## src/rtl/encoder_level.sv

```systemverilog
`default_nettype none
// ============================================================================
// Module   : encoder_level
// Purpose  : Quadrature encoder to 8-bit PWM level (sync, debounce, step).
// Revision : 1.0
// ============================================================================
module encoder_level #(
  parameter int         DEBOUNCE_CYCLES = 4,
  parameter int         STEP            = 1,
  parameter bit         SATURATE        = 1'b1,
  parameter logic [7:0] RESET_LEVEL     = 8'd0
) (
  input  logic       clk,
  input  logic       reset,
  input  logic       enc_a,
  input  logic       enc_b,
  output logic [7:0] level,
  output logic       step_up,
  output logic       step_down
);

  localparam int             CW         = ($clog2(DEBOUNCE_CYCLES) > 0) ? $clog2(DEBOUNCE_CYCLES) : 1;
  localparam logic [CW-1:0]  C_CNT_LAST = CW'(DEBOUNCE_CYCLES - 1);
  localparam logic [8:0]     C_STEP     = 9'(STEP);

  logic [1:0] sync1_q;
  logic [1:0] sync2_q;
  logic [1:0] db_w;
  logic       a_prev_q;
  logic [7:0] level_q;
  logic [7:0] level_d;
  logic       step_up_q;
  logic       step_up_d;
  logic       step_down_q;
  logic       step_down_d;
  logic [8:0] sum_w;
  logic [8:0] diff_w;
  logic       detent_w;

  // Bit 0 carries contact A, bit 1 carries contact B.
  always_ff @(posedge clk) begin
    if (reset) begin
      sync1_q <= 2'b00;
      sync2_q <= 2'b00;
    end else begin
      sync1_q <= {enc_b, enc_a};
      sync2_q <= sync1_q;
    end
  end

  for (genvar g = 0; g < 2; g++) begin : g_debounce
    logic [CW-1:0] cnt_q;
    logic          db_q;

    always_ff @(posedge clk) begin
      if (reset) begin
        cnt_q <= '0;
        db_q  <= 1'b0;
      end else if (sync2_q[g] == db_q) begin
        cnt_q <= '0;
      end else if (cnt_q == C_CNT_LAST) begin
        db_q  <= sync2_q[g];
        cnt_q <= '0;
      end else begin
        cnt_q <= cnt_q + 1'b1;
      end
    end

    assign db_w[g] = db_q;
  end

  always_ff @(posedge clk) begin
    if (reset) begin
      a_prev_q <= 1'b0;
    end else begin
      a_prev_q <= db_w[0];
    end
  end

  assign detent_w = db_w[0] & ~a_prev_q;
  // Bit 8 of the 9-bit intermediates flags overflow (sum) or underflow (diff).
  assign sum_w    = {1'b0, level_q} + C_STEP;
  assign diff_w   = {1'b0, level_q} - C_STEP;

  always_comb begin
    level_d     = level_q;
    step_up_d   = 1'b0;
    step_down_d = 1'b0;
    if (detent_w) begin
      if (db_w[1]) begin
        step_down_d = 1'b1;
        if (diff_w[8] && SATURATE) begin
          level_d = 8'd0;
        end else begin
          level_d = diff_w[7:0];
        end
      end else begin
        step_up_d = 1'b1;
        if (sum_w[8] && SATURATE) begin
          level_d = 8'hFF;
        end else begin
          level_d = sum_w[7:0];
        end
      end
    end
  end

  always_ff @(posedge clk) begin
    if (reset) begin
      level_q     <= RESET_LEVEL;
      step_up_q   <= 1'b0;
      step_down_q <= 1'b0;
    end else begin
      level_q     <= level_d;
      step_up_q   <= step_up_d;
      step_down_q <= step_down_d;
    end
  end

  assign level     = level_q;
  assign step_up   = step_up_q;
  assign step_down = step_down_q;

endmodule
`default_nettype wire

```

## config.mk

```make
export PLATFORM = ihp-sg13g2
export DESIGN_NAME = encoder_level
export DESIGN_NICKNAME = d
export VERILOG_FILES = /design/src/rtl/encoder_level.sv
export SDC_FILE = /design/constraint.sdc
export NUM_CORES = 1
export LEC_CHECK = 0
export BUFFER_PORTS_ARGS = -buffer_cell sg13g2_buf_4
export CORE_AREA = 18 18 81 84
export CTS_CLUSTER_SIZE = 4
export DETAILED_ROUTE_END_ITERATION = 10
export DIE_AREA = 0 0 99 102
export PLACE_DENSITY_LB_ADDON = 0.1
export SLEW_MARGIN = 15
export SYNTH_ARGS = -nofsm -noshare
export SYNTH_HDL_FRONTEND = slang
export SYNTH_SLANG_ARGS = --single-unit
```

## constraint.sdc

```tcl
create_clock -name clk -period 1.3 [get_ports clk]
set_input_delay 0 -clock clk [delete_from_list [all_inputs] [get_ports clk]]
set_output_delay 0 -clock clk [all_outputs]
set_load 0.05 [all_outputs]
```

# [Word level (Yosys, flattened, before mapping)]
# Index checks and enable logic that the tools add are counted.
[classes] n_addsub=4 n_eq_ne=4 muxes=5 bitwise=5 reduce_logical=5
[ops] op="$mux 8" count=3
[ops] op="$add 8x1->9 const B" count=1
[ops] op="$sub 8x1->9 const B" count=1
[ops] op="$reduce_or 3->1" count=2
[ops] op="$add 2x1->2 const B" count=2
[ops] op="$eq 2x2->1 const B" count=2
[ops] op="$not 1->1" count=4
[ops] op="$reduce_and 2->1" count=2
[ops] op="$eq 1x1->1" count=2
[ops] op="$mux 1" count=2
[ops] op="$reduce_or 2->1" count=1
[ops] op="$and 1x1->1" count=1
[totals] reg_bits=21 inputBits=4 output_inout_bits=10 word_cells=33

# [Logic depth before layout (Yosys ltp)]
# Gate-level depths: netlist of the first run.
[logic_depth] word_depth=4 depth_mapped=6 ltp_nobuf=5

# [Worst setup path before layout of the first run]
# Ideal clock, no wire load.
[synth_timing] path_kind="register -> register" startpoint="register level_q[1], in the netlist level[1]" endpoint="register level_q[2], in the netlist level[2]" setup_time_ns=0.139 arrival_time_ns=1.009 slack_ns=0.152 stages_incl_launch_ff=7 n_path_buf=1 synth_period_minus_slack_ns=1.148 path_cell_list="dfrbpq_1 -> buf_8 -> and4_1 -> nand3_1 -> nor3_2 -> nor2_2 -> a221oi_1"
[synth_via] elab_chain_cells=3
[synth_lines] element="start: declaration" line="30" text="logic [7:0] level_q;"
[synth_lines] element="start signal: assignment" line="114" text="level_q <= level_d;"
[synth_lines] element="$add 8x1->9 or $sub 8x1->9 (tied branches)" line="82, 83"
[synth_lines] element="$mux 8 (on tied branches)" line="99, 92"
[synth_lines] element="$mux 8 *" line="90" text="if (db_w[1]) begin"
# Mark *: on every way between the ends. The rest lies on a longest branch, timed or not.
# A chain may end at the register's enable or synchronous reset.

# [Final worst setup path of the first run]
[layout_timing] startpoint="register level_q[3], in the netlist level[3]" endpoint="register level_q[3], in the netlist level[3]"
# The elaborated chain is that of the path after synthesis.

==> results of run 1 <==
## cell type report
cell class	count	area share, %
inverter	9	1.94
clock buffer	5	1.79
clock inverter	3	0.646
timing repair buffer	27	12.6
sequential	21	40.7
multi-input combinational	87	36.4
tie	21	6.03
## cell usage in the layout, fill, tap and decap left out, types with 7 or more instances in the layout
master    instances
buf_1            11
a21oi_1           7
inv_1            12
a221oi_1          8
o21ai_1           8
buf_4            13
nor3_1           11
dfrbpq_1         21
nor2b_1           8
tiehi            21
## worst max-delay path, delay by kind of cell, from the launching register on
family | cells | cell delay (ns)
flops | 1 | 0.29
simple gates | 4 | 0.57
compound gates | 1 | 0.14
## per-layer routing
metal	vias to the layer above	wire length (um)
Metal1	535	-
Metal2	430	1730
Metal3	39	1410
Metal4	0	191
Metal5	-	0
## registers in the layout, indices dropped and copies added (netlist names)
signal            flops
g_debounce.db_q       2
sync2_q               2
level                 8
g_debounce.cnt_q      4
sync1_q               2
step_up               1
a_prev_q              1
step_down             1
## through the flow
step                util [%]  total power (uW)  worst slack (ns)  instances  hold slack (ns)
floorplan                  -               908             0.152        146           0.0587
global placement        60.3               916             0.188        162            0.142
detailed placement      60.3               916             0.176        162            0.144
CTS                     63.1              1140             0.144        173            0.268
global route            63.1              1170            0.0426        173            0.278
finish                  63.1              1130             0.166        173            0.269
## path summary, 6_finish.rpt
kind / start / depth (start not counted) / endpoint
setup / recovery: level[3] / 5 / level[3]
hold / removal: sync1_q[1] / 1 / sync2_q[1]
setup reg to reg: level[3] / 5 / level[3]
hold reg to reg: sync1_q[1] / 1 / sync2_q[1]
## logic make-up after synthesis
logic type	count (synthesis)	synth area share (%)
AOI/OAI and AO/OA	30	15.7
other	1	0.342
DFF	21	48.5
buffers and inverters	17	7.78
xor gates and xnor gates	5	3.42
and+or+nand+nor	52	24.2
## what timing repair did
item,4_1_cts,5_1_grt
endpoints found under the hold margin,4,0
setup buffers,0,0
hold buffers,3,0
## power groups by stage
stage	clock, uW	combinational (uW)	sequential [uW]
floorplan	0	15.4	892
global placement	0	23.1	893
detailed placement	0	23.6	893
CTS	237	29.3	875
global route	262	33.5	874
finish	227	29.7	876
==> metrics.txt, run 1 <==
die area 10100 um2; crit share post-route between 80% and 90%; Slew headroom roughly nine tenths; post-route cell area between 2000 and 3000 um2; clk slew on worst S/H paths 0.07 ns; vias per cell 5.80; synth cell count leaders dfrbpq_1, nor3_1, inv_1; Fill cells 215; worst slew pin tran between 0.2 and 0.25 ns; Gate Count Post-Synth 126; Metal4 Use GR 0%; CP peak stage delay 0.29 ns; total track usage 5.10%; Peak supply drop 2.70 mV; Routed WL per cell approximately 19 um; initial antenna violation count 0; area grow syn2layout 19.2%; total power divided by cell area around 450 nW/um2; Mapped Area ~2100 um2; Worst Path Class, Setup register to register; Max clock buf depth 2; Worst setup SP type register; post-placement cell area 2420 um2; Req. time, crit path 1.35 ns; Slowest-stage cell, CP dfrbpq_1; Metal2 usage 13.6%; Metal3 usage under 10%; synthesized area per cell ~17 um2; RSZ-0062 raised after global routing no; Yosys reg bits 21; CTS root buffer buf_2; Int Pwr between 900 and 1000 uW; first-pass GRT wire length approximately 5800 um; residual DRC count 0; number of global-route vias before repair 1026; post-CTS sizing 0; Vias between 1000 and 1500; DP HPWL 2560 um; drt pass-1 iters 4; TritonCTS Sinks 21; status finished clean; Well Taps 0; Hold Fails Final Rpt 0; H-Tree Depth 2; Unique masters post-synth 29; DRT iter0 DRCs between 100 and 150; switch share between 10 and 15%; CP max FO 8; Diodes inserted 0; Clock power frac approximately a fifth; Flop pwr share just under 80%; Combinational Power Share ~2.6%; largest net degree at the start of global routing 9; setup_tns 0 ns; Synth Flop Type dfrbpq_1; fmax roughly 0.88 GHz; Core Footprint 4010 um2; Synth area leaders dfrbpq_1, a221oi_1, nor3_1, nor2b_1, o21ai_1; post-synth top area cell dfrbpq_1; Final ANT Viol Nets 0; gr ovfl total 0; Skew-Pair Late Insertion Delay around 0.20 ns; Pins Over Slew Limit 0; final WL around 3300 um; I/O pin count 14; Ys Warns 1; Clock Skew between 0.008 and 0.009 ns; CTS tree done; Placer Congestion 0.455; R2R Setup Slk 0.17 ns; top-count cell post-synth dfrbpq_1; Nets between 150 and 200; Initial Util a little over half; busiest grt layer Metal2; pins over their fanout limit 0; post-synthesis sequential area ratio roughly half; # setup viols final 0; layout cell share with drive strength beyond 1 around 14%; Cell Chain, Critical Path and4_1 -> nand3_1 -> nor3_2 -> nor2_2 -> a221oi_1; die width 99 um; net switching power 160 uW; Die Ht 102 um; Hold Crit Class register to register; area fraction of the dominant cell type after synthesis 48.5%; # port buffers 13; static leakage around 0.1 uW; footprint of the multi-input gates 920 um2; crit path time final 1.13 ns; max_cap viols 0; Seq. cell area approximately 1000 um2; CTS Buf Count 5; Worst Setup End Kind register; num rows 17; Critical Path AT ~1.2 ns
(Power assumes the default switching activity.)
==> inputs of run 2 (changes only) <==
==> constraint.sdc (replaced) <==
create_clock -name clk -period 1.3 [get_ports clk]
set_input_delay 0.13 -clock clk [delete_from_list [all_inputs] [get_ports clk]]
set_output_delay 0.13 -clock clk [all_outputs]
set_load 0.05 [all_outputs]
==> run 2 against run 1 <==
  * Register-to-register slack barely moved
  * Utilization shrank 1.2 points
  * Clock power barely moved
  * Final cell count down 1.7%
  * Final area decreased by 1.9%
  * Fmax increased by 0.12%
  * Sequential share of layout area up 0.80 points
  * Critical endpoint unchanged
  * Largest cell class unchanged
  * Highest routed layer unchanged
==> metrics.txt, run 2 (synthesized netlist as in run 1, its figures left out) <==
status finished clean (unchanged); # port buffers 13 (unchanged); max FFs per register 8 (unchanged); H-Tree Depth 2 (unchanged); initial antenna violation count 0 (unchanged); die area 10100 um2 (unchanged); Slowest-stage cell, CP dfrbpq_1 (unchanged); pins over their fanout limit 0 (unchanged); Core Footprint 4010 um2 (unchanged); residual DRC count 0 (unchanged); num rows 17 (unchanged); Pins Over Slew Limit 0 (unchanged); TritonCTS Sinks 21 (unchanged); Cell Chain, Critical Path and4_1 -> nand3_1 -> nor3_2 -> nor2_2 -> a221oi_1 (unchanged); max_cap viols 0 (unchanged); fmax 0.883 GHz (was 0.882 GHz); # setup viols final 0 (unchanged); clk slew on worst S/H paths 0.07 ns (about the same); DRT iter0 DRCs 120 (was 110); Critical Path AT 1.19 ns (about the same); Worst setup SP type register (unchanged); CTS tree done (unchanged); crit share post-route 87.1% (was 87.2%); Max clock buf depth 2 (unchanged); vias per cell 5.76 (was 5.80); Diodes inserted 0 (unchanged); RSZ-0062 raised after global routing no (unchanged); Req. time, crit path 1.35 ns (about the same); crit path time final 1.13 ns (about the same); Peak supply drop 2.58 mV (was 2.70 mV); gr ovfl total 0 (unchanged); die width 99 um (unchanged); Vias 980 (was 1004); CP top delay family simple AND/OR/NAND/NOR gates (unchanged); worst slew pin tran 0.240 ns (was 0.241 ns); CTS Buf Count 5 (unchanged); setup repair bufs after CTS 0 (unchanged); drt pass-1 iters 4 (unchanged); CP max FO 8 (unchanged); first-pass GRT wire length 5770 um (about the same); largest net degree at the start of global routing 9 (unchanged); total power divided by cell area 454 nW/um2 (was 448 nW/um2); Routed WL per cell 19.5 um (was 19.3 um); Slew headroom 90.4% (about the same); Die Ht 102 um (unchanged); Fill cells 217 (was 215); number of global-route vias before repair 1019 (was 1026); CTS root buffer buf_2 (unchanged); layout cell share with drive strength beyond 1 14.1% (was 13.9%); Hold Fails Final Rpt 0 (unchanged); Well Taps 0 (unchanged); commonest non-fill, non-tap cells in the layout dfrbpq_1, tiehi, buf_4, inv_1 (unchanged); CTS hold repair buffers 0 (was 3); static leakage 0.105 uW (was 0.103 uW); Nets 173 (was 176); Final ANT Viol Nets 0 (unchanged); Initial Util 52.9% (unchanged); I/O pin count 14 (unchanged); Final WS setup 0.167 ns (was 0.166 ns); area grow syn2layout 16.9% (was 19.2%); post-CTS sizing 0 (unchanged); Hold Crit Class input port to register (was register to register); Worst Path Class, Setup register to register (unchanged); final WL 3320 um (was 3340 um); total track usage 5.11% (was 5.10%); CP peak stage delay 0.29 ns (about the same); Worst Setup End Kind register (unchanged); setup_tns 0 ns (unchanged); pre-CTS setup slack 0.176 ns (unchanged); Clock Skew 0.00759 ns (was 0.00845 ns); worst path buffer plus inverter count 0 (unchanged); Skew-Pair Late Insertion Delay 0.19 ns (was 0.20 ns); Placer Congestion 0.455 (unchanged); DP HPWL 2560 um (unchanged)
-- run 2: area by class of cell --
class	instances	area (um2)	share of cell area, %
Inverter	9	49.0	1.98
Tie cell	21	152	6.14
Sequential cell	21	1030	41.5
Clock inverter	3	16.3	0.658
Timing Repair Buffer	24	269	10.8
Clock buffer	5	45.4	1.83
Multi-Input combinational cell	87	920	37.1
-- run 2: power breakdown --
group / internal (uW) / switching (uW)
sequential: 874 / 2.56
clock: 83.9 / 141
combinational: 9.71 / 14.3
total: 967 / 158
-- run 2: path summary, 6_finish.rpt --
path	startpoint	to	slack, ns	cells after the start
worst max-delay path	level[3]	level[3]	0.17	5
worst min-delay path	reset	sync2_q[1]	0.07	2
worst max register to register	level[3]	level[3]	0.17	5
worst min register to register	sync1_q[1]	sync2_q[1]	0.27	1
-- run 2: per-layer routing --
| layer | vias up | wire length (um) | GRT usage, % |
|---|---|---|---|
| Metal5 | - | 0 | 0 |
| Metal4 | 0 | 135 | 0 |
| Metal3 | 28 | 1410 | 7.51 |
| Metal2 | 423 | 1770 | 13.5 |
| Metal1 | 529 | - | - |
-- run 2: through the flow --
stage          hold WS [ns]  util, %  cell area, um2  cells  power [uW]
2_1_floorplan         0.189        -            2270    146         908
3_3_place_gp          0.249     60.3            2420    162         916
3_5_place_dp          0.250     60.3            2420    162         916
4_1_cts              0.0593     61.9            2480    170        1140
5_1_grt              0.0418     61.9            2480    170        1160
6_report             0.0680     61.9            2480    170        1130
==> inputs of run 3 (changes only) <==
- RECOVER_POWER: default -> 100
==> run 3 against run 2 <==
  * Wire length rose by 0.27%
  * Critical endpoint is now level[1]
  * Flip-flop and latch count stayed put
  * Largest power group unchanged
  * Die area unchanged
  * Global-route usage stayed put
  * First-iteration DRC count is 28% higher
  * Final cell count unchanged
  * Clock skew increased by 0.0015 ns
  * Final area is 3.4% lower
  * Critical path depth stayed put
  * Power hardly changed
  * Clock-buffer cell count stayed put
  * Combinational power fell by 5%
  * Critical path type unchanged
  * Highest routed layer unchanged
==> metrics.txt, run 3 (synthesized netlist as in run 1, its figures left out) <==
total power divided by cell area 470 nW/um2 (was 454 nW/um2); fmax 0.880 GHz (was 0.883 GHz); crit share post-route 87.4% (was 87.1%); Skew-Pair Late Insertion Delay 0.20 ns (was 0.19 ns); Max clock buf depth 2 (unchanged); layout cell share with drive strength beyond 1 6.47% (was 14.1%); Slew headroom 90.3% (was 90.4%); commonest non-fill, non-tap cell in the layout buf_1; Clock power frac 20.1% (was 20.0%); Initial Util 52.9% (unchanged); CTS tree done (unchanged); status finished clean (unchanged); post-placement cell area 2420 um2 (unchanged); Int Pwr 966 uW (was 967 uW); drt pass-1 iters 4 (unchanged); Pwr Total 1130 uW (about the same); # setup viols final 0 (unchanged); Combinational Power Share 2.0% (was 2.1%); Die Ht 102 um (unchanged); Diodes inserted 0 (unchanged); number of global-route vias before repair 1019 (unchanged); residual DRC count 0 (unchanged); Critical Path AT 1.19 ns (about the same); final WL 3320 um (about the same); Vias 985 (was 980); CTS hold repair buffers 0 (unchanged); die area 10100 um2 (unchanged); Worst setup SP type register (unchanged); Worst Path Class, Setup register to register (unchanged); pins over their fanout limit 0 (unchanged); switch share 14.1% (about the same); area grow syn2layout 12.9% (was 16.9%); Cell Chain, Critical Path and4_1 -> nand3_1 -> nor3_2 -> nor2_2 -> a221oi_1 (unchanged); gr ovfl total 0 (unchanged); Worst Setup End Kind register (unchanged); largest net degree at the start of global routing 9 (unchanged); Hold Fails Final Rpt 0 (unchanged); clk slew on worst S/H paths 0.07 ns (about the same); RSZ-0062 raised after global routing no (unchanged); Pins Over Slew Limit 0 (unchanged); Flop pwr share 77.9% (was 77.8%); worst path buffer plus inverter count 0 (unchanged); Slowest-stage cell, CP dfrbpq_1 (unchanged); Clock Skew 0.00912 ns (was 0.00759 ns); Hold Crit Class input port to register (unchanged); crit path time final 1.14 ns (was 1.13 ns); CP top delay family simple AND/OR/NAND/NOR gates (unchanged); DP HPWL 2560 um (unchanged); CP max FO 8 (unchanged); num rows 17 (unchanged); Final ANT Viol Nets 0 (unchanged); Nets 173 (unchanged); first-pass GRT wire length 5770 um (unchanged); setup repair bufs after CTS 0 (unchanged); static leakage 0.107 uW (was 0.105 uW); Placer Congestion 0.455 (unchanged); die width 99 um (unchanged); post-CTS sizing 0 (unchanged); Well Taps 0 (unchanged); max_cap viols 0 (unchanged); # port buffers 13 (unchanged); setup_tns 0 ns (unchanged); I/O pin count 14 (unchanged); CTS Buf Count 5 (unchanged); H-Tree Depth 2 (unchanged); DRT iter0 DRCs 154 (was 120); Core Footprint 4010 um2 (unchanged); commonest non-fill, non-tap cells in the layout buf_1, dfrbpq_1, tiehi, inv_1, nor3_1 (was dfrbpq_1, tiehi, buf_4, inv_1); vias per cell 5.79 (was 5.76); max FFs per register 8 (unchanged); initial antenna violation count 0 (unchanged); worst slew pin tran 0.242 ns (was 0.240 ns); Routed WL per cell 19.6 um (was 19.5 um); total track usage 5.11% (unchanged); post-route cell area 2400 um2 (was 2480 um2); Peak supply drop 3.87 mV (was 2.58 mV); TritonCTS Sinks 21 (unchanged); net switching power 159 uW (was 158 uW); Req. time, crit path 1.36 ns (was 1.35 ns); CTS root buffer buf_2 (unchanged); CP peak stage delay 0.29 ns (about the same)
[run 3: changes by cell type in the layout (fill, tap and decap cells not counted), sizes merged]
cell / before / now
dlygate4sd2: 0 / 1
buf: 29 / 28
[run 3: routing by layer]
metal / GRT usage (%) / up-vias / wire (um)
Metal5: 0 / - / 0
Metal4: 0 / 0 / 124
Metal3: 7.51 / 26 / 1400
Metal2: 13.5 / 429 / 1800
Metal1: - / 530 / -
[run 3: area by class of cell]
| cell class | count | area, um2 |
|---|---|---|
| Fill cell | 227 | 1610 |
| Multi-Input combinational cell | 87 | 914 |
| Sequential cell | 21 | 1030 |
| Clock buffer | 5 | 45.4 |
| Timing Repair Buffer | 24 | 189 |
| Inverter | 9 | 49.0 |
| Tie cell | 21 | 152 |
| Clock inverter | 3 | 16.3 |
[run 3: path summary, 6_finish.rpt]
check	startpoint	endpoint	slack (ns)	depth (start not counted)
min reg2reg	sync1_q[1]	sync2_q[1]	0.27	1
min	enc_a	sync1_q[0]	0.09	2
max reg2reg	level[3]	level[1]	0.16	5
max	level[3]	level[1]	0.16	5
[run 3: per-stage QoR]
| stage | std cells | hold WS [ns] | worst slack [ns] | util [%] |
|---|---|---|---|---|
| finish | 170 | 0.0875 | 0.164 | 59.7 |
| CTS | 170 | 0.0593 | 0.144 | 61.9 |
| global placement | 162 | 0.249 | 0.188 | 60.3 |
| detailed placement | 162 | 0.250 | 0.176 | 60.3 |
| global route | 170 | 0.0561 | 0.0484 | 59.7 |
| floorplan | 146 | 0.189 | 0.152 | - |
[run 3: power groups by stage]
stage,combinational [uW],sequential (uW),clock (uW)
4_1_cts,23.7,875,237
5_1_grt,26.5,874,262
3_5_place_dp,23.6,893,0
6_report,22.8,876,226
2_1_floorplan,15.4,892,0
3_3_place_gp,23.1,893,0
